$ cat src/rtl/cpu_dump_pkg.sv
// Shared definitions for the halt-triggered data-memory dump engine.
package cpu_dump_pkg;

  localparam int unsigned DUMP_DEPTH     = 1024;
  localparam int unsigned DUMP_ADDR_W    = 10;
  localparam logic [31:0] DUMP_HALT_WORD = 32'hFFFF_FFFF;

  typedef enum logic [2:0] {
    IDLE = 3'd0,
    REQ  = 3'd1,
    WAIT = 3'd2,
    SEND = 3'd3,
    DONE = 3'd4
  } state_t;

endpackage

$ cat src/rtl/mem_dump_engine.sv
// On a halt instruction, stalls the CPU and streams every data-memory word
// out over a valid/ready interface, then parks in DONE until reset.
module mem_dump_engine
  import cpu_dump_pkg::*;
#(
  parameter int unsigned DEPTH     = DUMP_DEPTH,
  parameter int unsigned ADDR_W    = DUMP_ADDR_W,
  parameter logic [31:0] HALT_WORD = DUMP_HALT_WORD
) (
  input  logic              clk,
  input  logic              rst,
  input  logic [31:0]       instruction,
  output logic              cpu_stall,
  output logic              mem_rd_en,
  output logic [ADDR_W-1:0] mem_rd_addr,
  input  logic [31:0]       mem_rd_data,
  output logic              dump_valid,
  input  logic              dump_ready,
  output logic [31:0]       dump_data,
  output logic [ADDR_W-1:0] dump_addr,
  output logic              dump_last,
  output logic              dump_done
);

  localparam logic [ADDR_W-1:0] LAST_IDX = ADDR_W'(DEPTH - 1);

  state_t            state;
  state_t            state_next;
  logic [ADDR_W-1:0] index;
  logic [ADDR_W-1:0] index_next;
  logic              halt_q;

  // Next-state and word-index update
  always_comb begin
    state_next = state;
    index_next = index;
    unique case (state)
      IDLE: begin
        index_next = '0;
        if (halt_q) state_next = REQ;
      end
      REQ:  state_next = WAIT;
      WAIT: state_next = SEND;
      SEND: begin
        if (dump_ready) begin
          if (index == LAST_IDX) begin
            state_next = DONE;
          end else begin
            index_next = index + ADDR_W'(1);
            state_next = REQ;
          end
        end
      end
      DONE:    state_next = DONE;
      default: state_next = IDLE;
    endcase
  end

  // State, index and registered outputs; outputs follow the next state so
  // they line up with the state they belong to.
  always_ff @(posedge clk) begin
    if (!rst) begin
      state       <= IDLE;
      index       <= '0;
      halt_q      <= 1'b0;
      cpu_stall   <= 1'b0;
      mem_rd_en   <= 1'b0;
      mem_rd_addr <= '0;
      dump_valid  <= 1'b0;
      dump_data   <= '0;
      dump_addr   <= '0;
      dump_last   <= 1'b0;
      dump_done   <= 1'b0;
    end else begin
      state      <= state_next;
      index      <= index_next;
      halt_q     <= (state == IDLE) && (instruction == HALT_WORD);
      cpu_stall  <= (state_next != IDLE);
      mem_rd_en  <= (state_next == REQ);
      dump_valid <= (state_next == SEND);
      dump_last  <= (state_next == SEND) && (index_next == LAST_IDX);
      dump_done  <= (state_next == DONE);
      if (state_next == REQ) mem_rd_addr <= index_next;
      // Only a read issued in this dump is ever captured
      if (state == WAIT) begin
        dump_data <= mem_rd_data;
        dump_addr <= index;
      end
    end
  end

endmodule
$ cat config.mk
export PLATFORM = ihp-sg13g2
export DESIGN_NAME = mem_dump_engine
export DESIGN_NICKNAME = d
export VERILOG_FILES = /design/src/rtl/cpu_dump_pkg.sv /design/src/rtl/mem_dump_engine.sv
export SDC_FILE = /design/constraint.sdc
export NUM_CORES = 1
export LEC_CHECK = 0
export BUFFER_PORTS_ARGS = -buffer_cell sg13g2_buf_2
export CAP_MARGIN = 20
export CELL_PAD_IN_SITES_DETAIL_PLACEMENT = 0
export CELL_PAD_IN_SITES_GLOBAL_PLACEMENT = 1
export CORE_UTILIZATION = 43
export DETAILED_ROUTE_END_ITERATION = 8
export PLACE_DENSITY = 0.91
export SYNTH_ARGS = -nofsm -noshare
export SYNTH_HDL_FRONTEND = slang
export SYNTH_SLANG_ARGS = --single-unit
$ cat constraint.sdc
create_clock -name clk -period 2.2 [get_ports clk]
set_input_delay 0.55 -clock clk [delete_from_list [all_inputs] [get_ports clk]]
set_output_delay 0.55 -clock clk [all_outputs]
set_load 0.02 [all_outputs]
$ cat ihp-sg13g2_excerpts/config.mk
# Some lines of ihp-sg13g2/config.mk
# A value set with ?= is a default, which the design's own settings replace.
export DONT_USE_CELLS += \
sg13g2_lgcp_1 \
sg13g2_sighold \
sg13g2_slgcp_1 \
sg13g2_dfrbp_2
export CORE_MARGIN ?= 17.5
export PLACE_DENSITY ?= 0.65
export MIN_ROUTING_LAYER    ?= Metal2
export MAX_ROUTING_LAYER    ?= Metal5
$ cat ihp-sg13g2_excerpts/tech.lef
# Some lines of ihp-sg13g2/lef/sg13g2_tech.lef
LAYER Metal2
  TYPE ROUTING ;
  DIRECTION VERTICAL ;
  PITCH 0.48 ;
  WIDTH 0.20 ;
END Metal2
LAYER Metal3
  TYPE ROUTING ;
  DIRECTION HORIZONTAL ;
  PITCH 0.42 ;
  WIDTH 0.20 ;
END Metal3
LAYER Metal4
  TYPE ROUTING ;
  DIRECTION VERTICAL ;
  PITCH 0.48 ;
  WIDTH 0.20 ;
END Metal4
LAYER Metal5
  TYPE ROUTING ;
  DIRECTION HORIZONTAL ;
  PITCH 0.42 ;
  WIDTH 0.20 ;
END Metal5
# Some lines of ihp-sg13g2/lef/sg13g2_stdcell.lef
SITE CoreSite
  CLASS CORE ;
  SIZE 0.48 BY 3.78 ;
END CoreSite
$ cat ihp-sg13g2_excerpts/setRC.tcl
# Some lines of ihp-sg13g2/setRC.tcl
# Resistance in kohm and capacitance in pF, per um of wire. Final timing uses extracted values instead.
set_layer_rc -layer Metal2 -resistance 2.53519E-03 -capacitance 1.69121E-04
set_layer_rc -layer Metal3 -resistance 1.54329E-03 -capacitance 1.82832E-04
set_layer_rc -layer Metal4 -resistance 6.31424E-04 -capacitance 1.66454E-04
set_layer_rc -layer Metal5 -resistance 6.84051E-04 -capacitance 8.57431E-05
set_wire_rc -signal -resistance 2.07259E-03 -capacitance 1.73072E-04
set_wire_rc -clock -resistance 2.48603E-03 -capacitance 1.44812E-04
$ cat ihp-sg13g2_excerpts/cells.lib
/* An excerpt, not the whole library; the values are those that the flow read. Cells: for some kinds
   of gate, the type with the most instances after synthesis of run 1. It also covers part of the
   worst setup path after synthesis of run 1. Delay tables are given for some arcs of that path.
   Further tables are examples, with their first few index points only. Everything else is left out.
   */
/* ihp-sg13g2/lib/sg13g2_stdcell_typ_1p20V_25C.lib */
library (sg13g2_stdcell_typ_1p20V_25C) {
  delay_model : table_lookup;
  capacitive_load_unit (1,pf);
  leakage_power_unit : "1pW";
  time_unit : "1ns";
  voltage_unit : "1V";
  nom_temperature : 25;
  nom_voltage : 1.2;
  operating_conditions (sg13g2_stdcell_typ_1p20V_25C) {
    process : 1;
    temperature : 25;
    voltage : 1.2;
  }
  power_lut_template (POWER_7x7ds1) {
    variable_1 : input_transition_time;
    variable_2 : total_output_net_capacitance;
  }
  lu_table_template (TIMING_DELAY_7x7ds1) {
    variable_1 : input_net_transition;
    variable_2 : total_output_net_capacitance;
  }
  power_lut_template (passive_POWER_7x1ds1) {
    variable_1 : input_transition_time;
  }
  cell (sg13g2_a21oi_1) {
    area : 9.072;
    cell_leakage_power : 114.477;
    pin (Y) {
      direction : "output";
      function : "!((A1*A2)+B1)";
      timing () {
        related_pin : "A2";
        timing_sense : negative_unate;
        timing_type : combinational;
        cell_rise (TIMING_DELAY_7x7ds1) {
          index_1 ("0.0186, 0.0966, 0.174, 0.3294, 0.6408, 1.263, 2.5074");
          index_2 ("0.001, 0.0234, 0.039, 0.0648, 0.108, 0.18, 0.3");
          values ( \
            "0.0549455, 0.186451, 0.276798, 0.42621, 0.675843, 1.09195, 1.7847", \
            "0.0831245, 0.219637, 0.310125, 0.459486, 0.709508, 1.12567, 1.81979", \
            "0.100136, 0.247476, 0.338835, 0.488364, 0.738427, 1.15533, 1.84734", \
            "0.12236, 0.296557, 0.393826, 0.546295, 0.796906, 1.21322, 1.90683", \
            "0.149599, 0.375366, 0.487611, 0.654506, 0.914106, 1.33362, 2.02739", \
            "0.180584, 0.486707, 0.627909, 0.826543, 1.11728, 1.56075, 2.26428", \
            "0.221985, 0.635455, 0.826465, 1.08257, 1.43728, 1.94731, 2.70578" \
          );
        }
      }
      internal_power () {
        related_pin : "B1";
        rise_power (POWER_7x7ds1) {
          index_1 ("0.0186, 0.0966, 0.174");
          index_2 ("0.001, 0.0234");
          values ( \
            "0.00220478, 0.00264468", \
            "0.00214634, 0.00240001", \
            "0.00229774, 0.00232475" \
          );
        }
      }
    }
    pin (A1) {
      direction : "input";
      capacitance : 0.00301392;
      rise_capacitance : 0.00298592;
      fall_capacitance : 0.00304192;
    }
    pin (A2) {
      direction : "input";
      capacitance : 0.00304949;
      rise_capacitance : 0.00309582;
      fall_capacitance : 0.00300316;
    }
    pin (B1) {
      direction : "input";
      capacitance : 0.00287829;
      rise_capacitance : 0.0029488;
      fall_capacitance : 0.00280779;
    }
  }
  cell (sg13g2_buf_8) {
    area : 23.5872;
    pin (X) {
      direction : "output";
      function : "A";
      timing () {
        related_pin : "A";
        timing_sense : positive_unate;
        timing_type : combinational;
        cell_rise (TIMING_DELAY_7x7ds1) {
          index_1 ("0.0186, 0.0966, 0.174, 0.3294, 0.6408, 1.263, 2.5074");
          index_2 ("0.001, 0.1872, 0.312, 0.5184, 0.864, 1.44, 2.4");
          values ( \
            "0.0558704, 0.128711, 0.172578, 0.244419, 0.365035, 0.565099, 0.898737", \
            "0.0936785, 0.167695, 0.211413, 0.283443, 0.403843, 0.604508, 0.938082", \
            "0.118276, 0.194256, 0.23788, 0.309986, 0.430223, 0.630608, 0.964049", \
            "0.153844, 0.234287, 0.277558, 0.348997, 0.468887, 0.668695, 1.00243", \
            "0.202884, 0.292883, 0.335451, 0.406911, 0.526009, 0.725633, 1.05896", \
            "0.269509, 0.377137, 0.419155, 0.489546, 0.608051, 0.806617, 1.13888", \
            "0.359444, 0.487487, 0.536873, 0.606497, 0.725066, 0.923544, 1.25452" \
          );
        }
      }
    }
    pin (A) {
      direction : "input";
      capacitance : 0.00856578;
      rise_capacitance : 0.00870885;
      fall_capacitance : 0.00842272;
    }
  }
  cell (sg13g2_dfrbpq_1) {
    area : 48.9888;
    cell_leakage_power : 510.516;
    pin (Q) {
      direction : "output";
      function : "IQ";
    }
    pin (CLK) {
      direction : "input";
      capacitance : 0.00276968;
      rise_capacitance : 0.00296935;
      fall_capacitance : 0.00253673;
      internal_power () {
        rise_power (passive_POWER_7x1ds1) {
          index_1 ("0.0186, 0.0966");
          values ( \
            "0.0110468, 0.0106605" \
          );
        }
      }
    }
    pin (D) {
      direction : "input";
      capacitance : 0.00141962;
      rise_capacitance : 0.00140953;
      fall_capacitance : 0.00142972;
    }
    pin (RESET_B) {
      direction : "input";
      capacitance : 0.00508666;
      rise_capacitance : 0.00509659;
      fall_capacitance : 0.00507838;
    }
    ff (IQ,IQN) {
      clear : "RESET_B'";
      clocked_on : "CLK";
      next_state : "D";
    }
  }
  cell (sg13g2_o21ai_1) {
    area : 9.072;
    cell_leakage_power : 126.64;
    pin (Y) {
      direction : "output";
      function : "!((A1+A2)*B1)";
    }
    pin (A1) {
      direction : "input";
      capacitance : 0.00337155;
      rise_capacitance : 0.00346418;
      fall_capacitance : 0.00327892;
    }
    pin (A2) {
      direction : "input";
      capacitance : 0.0033406;
      rise_capacitance : 0.00352754;
      fall_capacitance : 0.00315366;
    }
    pin (B1) {
      direction : "input";
      capacitance : 0.00320963;
      rise_capacitance : 0.00329962;
      fall_capacitance : 0.00311964;
    }
  }
}
# ---- After elaboration in Yosys (flattened, before gate mapping)
# Cells that the tools add are included.
dict set report op_classes {
  addsub 1
  div_mod_pow 0
  shift 0
  eq_ne 10
  order_cmp 0
  mux 7
  mul 0
  bitwise 0
  n_reduce_logical 4
}
# op n
set ops {}
lappend ops {{equality test 32 bit, second input constant} 1}
lappend ops {{equality test 10 bit, second input constant} 2}
lappend ops {{2-to-1 mux 10 bit} 2}
lappend ops {{case mux 10 bit (2 select lines)} 1}
lappend ops {{case mux 3 bit (5 select lines)} 1}
lappend ops {{adder 10 x 1 -> 10 bit, second input constant} 1}
lappend ops {{equality test 3 x 2 -> 1 bit, second input constant} 3}
lappend ops {{2-to-1 mux 3 bit} 3}
lappend ops {{equality test 3 x 1 -> 1 bit, second input constant} 2}
lappend ops {{equality test 3 bit, second input constant} 2}
lappend ops {{zero test 3 bit} 1}
lappend ops {{nonzero test 3 bit} 1}
lappend ops {{logical AND 1 bit} 2}
dict set report word_totals {
  rom_bits 0
  register_bits 71
  latchBits 0
  ramBits 0
  output_inout_bits 57
  mem_count 0
}

# ---- Longest topological paths before layout
# Gate-level depths: netlist of run 1.
dict set report logic_depth {
  ltp_word 6
  depth_mapped 9
  depth_no_buf 6
}

# ---- Worst setup path after synthesis of run 1
# Ideal clock, no wire load.
dict set report synth_path {
  path_kind {input to register}
  startpoint {input dump_ready}
  endpoint {register dump_last}
  cell_stages 7
  setup_slack_ns 0.678
  n_path_buf 1
  t_required_ns 2.075
  setup_ns 0.125
  arrival_time_ns 1.397
  cell_sequence {buf_8 nand4_1 nor4_2 nor2_1 nor4_1 nand3_1 a21oi_1}
}
dict set report synth_via {
  elab_chain_cells 4
  word_cells_on_any_way 7
  classes_between {2 x eq/ne; 4 x mux; 1 x reduce/logical}
}
# element line
set synth_rtl {}
lappend synth_rtl {{from (decl)} mem_dump_engine.sv:18} ;# input logic dump_ready,
lappend synth_rtl {{2-to-1 mux 10 bit or 2-to-1 mux 3 bit (tied branches)} mem_dump_engine.sv:45} ;# if (dump_ready) begin
lappend synth_rtl {{case mux 10 bit (2 select lines) or case mux 3 bit (5 select lines) (tied branches)} mem_dump_engine.sv:37} ;# unique case (state)
lappend synth_rtl {{equality test 10 bit or equality test 3 x 2 -> 1 bit (tied branches)} mem_dump_engine.sv:81} ;# dump_last <= (state_next == SEND) && (index_next == LAST_IDX);
lappend synth_rtl {{logical AND 1 bit (*)} mem_dump_engine.sv:81}
lappend synth_rtl {{to (signal assigned)} mem_dump_engine.sv:81}
lappend synth_rtl {{to (decl)} mem_dump_engine.sv:21} ;# output logic dump_last,
# Mark *: on every way between the ends. The rest lies on a longest branch, timed or not.
# A chain may end at the register's enable or synchronous reset.

# ---- The excerpt's cells in the synthesized netlist of run 1
# cell_type n area_um2
set synth_cell_usage {}
lappend synth_cell_usage {dfrbpq_1 70 3429.2}
lappend synth_cell_usage {a21oi_1 54 489.9}
lappend synth_cell_usage {o21ai_1 52 471.7}
lappend synth_cell_usage {buf_8 5 117.9}
lappend synth_cell_usage {{types not in the excerpt (26)} 199 1765.2}
lappend synth_cell_usage {total 380 6274.0}

# ---- Cell delays on the worst setup path before layout of run 1
# Ideal clock, no wire load.
dict set report synth_launch {
  path_kind {input to register}
  input_arrival_ns 0.5500
}
# cell_type pins edges in_slew_ns fanout load_pF arc_delay_ns out_arrival_ns
set synth_arcs {}
lappend synth_arcs {buf_8 A->X rise->rise 0.0000 9 0.0267 0.0569 0.6069}
lappend synth_arcs {nand4_1 D->Y rise->fall 0.0259 4 0.0136 0.1854 0.7923}
lappend synth_arcs {nor4_2 D->Y fall->rise 0.1823 6 0.0181 0.2139 1.0062}
lappend synth_arcs {nor2_1 B->Y rise->fall 0.2247 2 0.0055 0.0818 1.0880}
lappend synth_arcs {nor4_1 C->Y fall->rise 0.0599 1 0.0031 0.1354 1.2234}
lappend synth_arcs {nand3_1 C->Y rise->fall 0.1182 1 0.0030 0.1005 1.3239}
lappend synth_arcs {a21oi_1 A2->Y fall->rise 0.0620 1 0.0014 0.0731 1.3970}
dict set report synth_capture {
  arrival_time_ns 1.3970
  t_required_ns 2.0754
  setup_slack_ns 0.6785
}

==> flow_summary.json, run 1 <==
{
  "metal2_length_mm": 7.68,
  "rows": 31,
  "r2r-start": "dump_done",
  "reg2reg_depth": 7,
  "hold_start": "dump_data[27]",
  "layout_commonest_cell": "buf_2",
  "fmax_mhz": 601,
  "hold_end": "dump_data[27]",
  "antenna_found_initial": 0,
  "seqPwrFrac": 0.636,
  "crit_arrival_ns": 1.88,
  "rsz0062_at_grt": "false",
  "die_h_um": 156,
  "antenna_cells": 0,
  "dpl.hpwl_mm": 11.3,
  "post_drt_via_cell_ratio": 5.27,
  "switchingPower_uw": 391,
  "cp_max_fo": 7,
  "r2r_slack_ns": 0.54,
  "drive_gt1_frac": 0.238,
  "muxShareOfSynthArea": 0,
  "cts_setup_buffers": 0,
  "num_vias": 3192,
  "tap_cells": 0,
  "combPwrFrac": 0.026,
  "cts_tree": "built",
  "critPathKind": "reg2reg",
  "hold_path.class": "reg2reg",
  "worstHoldPathCells": 2,
  "htree_levels": 4,
  "worst_slew_pin_slew_ns": 0.422,
  "synth_area_per_cell_um2": 16.5,
  "switching_share": 0.145,
  "stdcell_count": 606,
  "nFillCells": 801,
  "cts_sinks": 70,
  "die_w_um": 156,
  "finalHoldViolations": 0,
  "drtAntennaViolNets": 0,
  "period_needed_ns": 1.66,
  "initial_core_util": 0.444,
  "synthXorXnorAreaFrac": 0.00231,
  "cts-root-buf": "buf_4",
  "status": "finished with violations",
  "clock_skew_ns": 0.00400,
  "synth_compound_area_frac": 0.179,
  "top_layer": "Metal5",
  "ios": 124,
  "grt_max_degree": 17,
  "final_cell_mix": "124 x buf_2, 70 x dfrbpq_1, 70 x tiehi",
  "yosysSeqAreaShare": 0.547,
  "clockPowerShare": 0.338,
  "metal3_length_mm": 6.09,
  "gr-total-overflow": 0,
  "drv_fanout": 1,
  "wl_metal4_um": 157,
  "internal-power_uw": 2310,
  "ir_drop_mv": 4.19,
  "critPathCaptureType": "flop",
  "coreArea_um2": 14100,
  "finalSetupViolations": 0,
  "maxSlewHeadroom": 0.832,
  "clkTransAtPathRegs_ns": 0.03,
  "nNetsFinal": 665,
  "yosys_register_bits": 70,
  "grt_pass1_wl_mm": 21.5,
  "cts_buffers": 17,
  "post_cts_resized": 0,
  "yosysWarnings": 1,
  "synthCells": 380,
  "r2r_end": "mem_rd_addr[7]",
  "place.gp.congestion": 0.514,
  "violations": "fanout limit",
  "grtUsageTotal": 0.0779,
  "area_growth_pct": 32.0,
  "synth_comb_area_leader": "simple AND/OR/NAND/NOR gates",
  "clk_latency_ns": 0.33,
  "io_buffers": 123,
  "cp.required_ns": 2.41,
  "netlist_area_um2": 6270,
  "maxCapViolCount": 0,
  "fin_tns_setup_ns": 0,
  "drcViolationCount": 0,
  "place_inst": 579,
  "clk_path_buf_depth": 2,
  "avgRoutedWirePerCell_um": 23.0,
  "p_per_area_nw_per_um2": 327,
  "cts-hold-fix-buffers": 0,
  "maxSlewViolCount": 0,
  "synthDistinctLibCells": 30,
  "fin_crit_sh": 0.757,
  "wirelength_mm": 13.9,
  "p_leak_uw": 0.401,
  "firstDrtPassIters": 4,
  "dieArea_um2": 24300,
  "yosys.area_share.simple": 0.208,
  "worst_setup_path_start_kind": "flop",
  "drt_iter0_drc": 137,
  "grt_pass1_vias": 3380
}
[cell families after synthesis]
group           Yosys count
flops                    70
simple gates            146
compound gates          119
other cells               1
buf+inv                  43
xor+xnor                  1
[cell usage after synthesis]
cell      number  share of area
nand3b_1       3         0.0061
nor3_1        12          0.017
a21oi_1       54          0.078
nand2b_1       5         0.0072
and3_1         4         0.0081
buf_4          3         0.0069
buf_2          2         0.0029
nand3_1       11          0.016
a221oi_1       2         0.0046
dfrbpq_1      70           0.55
nor4_2         1         0.0035
and2_1        14          0.020
buf_8          5          0.019
o21ai_1       52          0.075
nor2b_1        6         0.0087
and4_1         2         0.0046
or3_1          1         0.0020
buf_1         22          0.025
nor2_2         1         0.0017
a21o_1         6          0.012
tiehi          1         0.0012
nand4_1       12          0.021
nor4_1         6          0.010
nand2_1       47          0.054
xor2_1         1         0.0023
and4_2         1         0.0026
inv_1         11         0.0095
a22oi_1        5         0.0086
nor2_1        17          0.020
or2_1          3         0.0043
[worst max-delay path: stages (launching register included)]
cell and delay (ns):
dfrbpq_1 0.21, nand2b_1 0.22, nor2_2 0.20, nand2_1 0.11
o21ai_1 0.37, buf_1 0.22, or2_1 0.10, and3_1 0.11
[power groups by stage]
stage	Sequential [uW]	Combinational, uW	Clock, uW
2_1_floorplan	1740	25.0	0
3_3_place_gp	1740	67.7	0
3_5_place_dp	1740	68.7	0
4_1_cts	1720	68.8	938
5_1_grt	1720	79.3	1000
6_report	1720	70.7	915
[flip-flops by register name, summed over array words and instances, names as in the netlist]
name / count
dump_last: 1
state: 2
halt_q: 1
dump_done: 1
mem_rd_addr: 10
dump_addr: 10
dump_data: 32
mem_rd_en: 1
dump_valid: 1
index: 10
cpu_stall: 1
[metrics by stage]
step / cell area (um^2) / hold slack (ns) / total power [uW] / util / setup WS (ns)
6_report: 8280 / 0.301 / 2710 / 0.587 / 0.535
5_1_grt: 8280 / 0.323 / 2800 / 0.587 / 0.397
4_1_cts: 8280 / 0.306 / 2730 / 0.587 / 0.562
3_5_place_dp: 7840 / 0.296 / 1810 / 0.555 / 0.487
3_3_place_gp: 7840 / 0.284 / 1810 / 0.555 / 0.526
2_1_floorplan: 6770 / 0.292 / 1760 / - / 0.678
[worst max-delay path by stage]
stage / start / endpoint / slack [ns] / cells past startpoint
floorplan: dump_ready / dump_last / 0.68 / 7
global placement: dump_done / mem_rd_addr[7] / 0.53 / 7
detailed placement: dump_ready / dump_last / 0.49 / 7
CTS: dump_done / mem_rd_addr[7] / 0.56 / 7
global route: dump_done / mem_rd_addr[7] / 0.40 / 7
finish: dump_done / mem_rd_addr[7] / 0.54 / 7
[metal layers]
| layer | global-route usage | up-vias |
|---|---|---|
| Metal1 | - | 1759 |
| Metal3 | 0.128 | 42 |
| Metal2 | 0.190 | 1389 |
| Metal5 | 0 | - |
| Metal4 | 0 | 2 |
[area by class of cell]
type	instances	area [um^2]	area share
tie	70	508	0.0613
sequential	70	3430	0.414
clock inverter	10	54.4	0.00657
clock buffer	17	392	0.0473
multi-input combinational	266	2440	0.294
inverter	11	59.9	0.00723
timing repair buffer	162	1400	0.169
Note: power is estimated with default switching activity, not from simulation.
==> inputs of run 2 (changes only) <==
--- a/config.mk
+++ b/config.mk
@@ -9,9 +9,9 @@
 export CAP_MARGIN = 20
 export CELL_PAD_IN_SITES_DETAIL_PLACEMENT = 0
 export CELL_PAD_IN_SITES_GLOBAL_PLACEMENT = 1
-export CORE_UTILIZATION = 43
+export CORE_UTILIZATION = 40
 export DETAILED_ROUTE_END_ITERATION = 8
-export PLACE_DENSITY = 0.91
+export PLACE_DENSITY = 0.86
 export SYNTH_ARGS = -nofsm -noshare
 export SYNTH_HDL_FRONTEND = slang
 export SYNTH_SLANG_ARGS = --single-unit
==> constraint.sdc (replaced) <==
create_clock -name clk -period 1.6 [get_ports clk]
set_input_delay 0.4 -clock clk [delete_from_list [all_inputs] [get_ports clk]]
set_output_delay 0.4 -clock clk [all_outputs]
set_load 0.02 [all_outputs]
==> run 2 against run 1 <==
Compared with the run above: the run still ends with fanout limit unresolved; clock skew up 0.0020 ns; cell count is 1.8% higher; power rose by 38%; utilization down 3.3 points; via count increased by 4.2%; routed wire length grew 4.5%; largest power group unchanged.
==> flow_summary.json, run 2 (synthesis results as in run 1) <==
{
  "status": "finished with violations",
  "violations": "fanout limit",
  "firstDrtPassIters": 4,
  "rows": 32,
  "clkTransAtPathRegs_ns": 0.03,
  "fin_crit_sh": 0.894,
  "dpl.hpwl_mm": 11.8,
  "cp_max_fo": 7,
  "largest_register": "dump_data",
  "clk_latency_ns": 0.33,
  "worst_slew_pin_slew_ns": 0.350,
  "layout_commonest_cell": "buf_2",
  "place_inst": 590,
  "maxCapViolCount": 0,
  "coreArea_um2": 15100,
  "cts_tree": "built",
  "worst_setup_path_start_kind": "flop",
  "grt_max_degree": 17,
  "die_w_um": 160,
  "initial_core_util": 0.416,
  "reg2reg_depth": 7,
  "r2r_slack_ns": 0.17,
  "rsz0062_at_grt": "false",
  "cpMaxStageDelayCell": "dfrbpq_1",
  "cts_setup_buffers": 0,
  "cp.required_ns": 1.79,
  "cp_top_family": "simple AND/OR/NAND/NOR gates",
  "post_cts_resized": 0,
  "p_leak_uw": 0.452,
  "hold_end": "dump_data[22]",
  "area_growth_pct": 33.3,
  "post_drt_via_cell_ratio": 5.39,
  "ios": 124,
  "crit_top_cell": "nor3_1",
  "hold_start": "mem_rd_data[22]",
  "nNetsFinal": 676,
  "gr-total-overflow": 0,
  "clk_path_buf_depth": 2,
  "grtUsageTotal": 0.0784,
  "antenna_cells": 0,
  "hold_path.class": "in2reg",
  "fin_tns_setup_ns": 0,
  "r2r_end": "mem_rd_addr[3]",
  "io_buffers": 123,
  "drcViolationCount": 0,
  "maxSlewHeadroom": 0.860,
  "cts_sinks": 70,
  "maxSlewViolCount": 0,
  "drv_fanout": 1,
  "critPathCaptureType": "flop",
  "die_h_um": 160,
  "cts-hold-fix-buffers": 0,
  "p_per_area_nw_per_um2": 446,
  "drt_iter0_drc": 203,
  "drtAntennaViolNets": 0,
  "critPathKind": "reg2reg",
  "tap_cells": 0,
  "finalSetupViolations": 0,
  "wirelength_mm": 14.6,
  "clock_skew_ns": 0.00600,
  "finalHoldViolations": 0,
  "cts_buffers": 17,
  "drive_gt1_frac": 0.233,
  "dieArea_um2": 25700,
  "stdcell_count": 617,
  "nFillCells": 904,
  "ir_drop_mv": 15.0,
  "cts-root-buf": "buf_4",
  "grt_pass1_wl_mm": 23.0,
  "num_vias": 3326,
  "grt_pass1_vias": 3428,
  "crit_arrival_ns": 1.62,
  "crit_buf_inv": 1,
  "cp_cell_sequence": "nand3_1, nor3_1, and2_1, o21ai_1, buf_2, and3_1, nor3_1",
  "final_cell_mix": "124 x buf_2, 70 x dfrbpq_1, 70 x tiehi",
  "place.gp.congestion": 0.489,
  "slowest_delay_ns": 0.24,
  "antenna_found_initial": 0,
  "r2r-start": "index[8]",
  "avgRoutedWirePerCell_um": 23.6,
  "fmax_mhz": 699,
  "worstHoldPathCells": 3,
  "largest_reg_flops": 32,
  "htree_levels": 4,
  "period_needed_ns": 1.43
}
run 2: cell count changes in the layout (fill, tap and decap cells not counted), sizes merged:
cell / before / now
buf: 179 / 190
run 2: worst register-to-register path, stage delays in order, from the launching register on:
cell and delay, ns:
dfrbpq_1 0.24, nand3_1 0.16, nor3_1 0.24, and2_1 0.14
o21ai_1 0.17, buf_2 0.16, and3_1 0.10, nor3_1 0.09
run 2: final cells by class:
type	instances	area, um^2	area share
Inverter	11	59.9	0.00716
Multi-Input combinational cell	266	2440	0.292
Clock inverter	10	54.4	0.00651
Clock buffer	17	392	0.0469
Tie cell	70	508	0.0608
Sequential cell	70	3430	0.410
Timing Repair Buffer	173	1480	0.177
run 2: worst max path at each step:
stage	startpoint	depth (start not counted)	to
after floorplan	dump_ready	7	dump_last
after global placement	dump_ready	7	dump_last
after detailed placement	dump_ready	8	mem_rd_addr[5]
after CTS	index[8]	7	mem_rd_addr[3]
after global routing	dump_done	7	dump_data[7]
final	index[8]	7	mem_rd_addr[3]
run 2: where the power goes:
group          internal, uW  switching [uW]  total (uW)
Combinational          45.8            52.6        98.4
Clock                   771             494        1270
Sequential             2370          0.0108        2370
run 2: layer usage:
metal | wire length, um | global-route usage | part of all wire
Metal5 | 49 | 0 | 0.0034
Metal4 | 256 | 0 | 0.018
Metal3 | 5730 | 0.113 | 0.39
Metal2 | 8530 | 0.213 | 0.59
run 2: metrics by stage:
step | setup slack, ns | power [uW] | hold slack, ns | utilization | area, um^2
detailed placement | 0.0914 | 2490 | 0.297 | 0.524 | 7920
global route | 0.0242 | 3850 | 0.210 | 0.554 | 8360
floorplan | 0.228 | 2420 | 0.292 | - | 6770
finish | 0.169 | 3730 | 0.238 | 0.554 | 8360
CTS | 0.170 | 3760 | 0.221 | 0.554 | 8360
global placement | 0.112 | 2480 | 0.286 | 0.524 | 7910
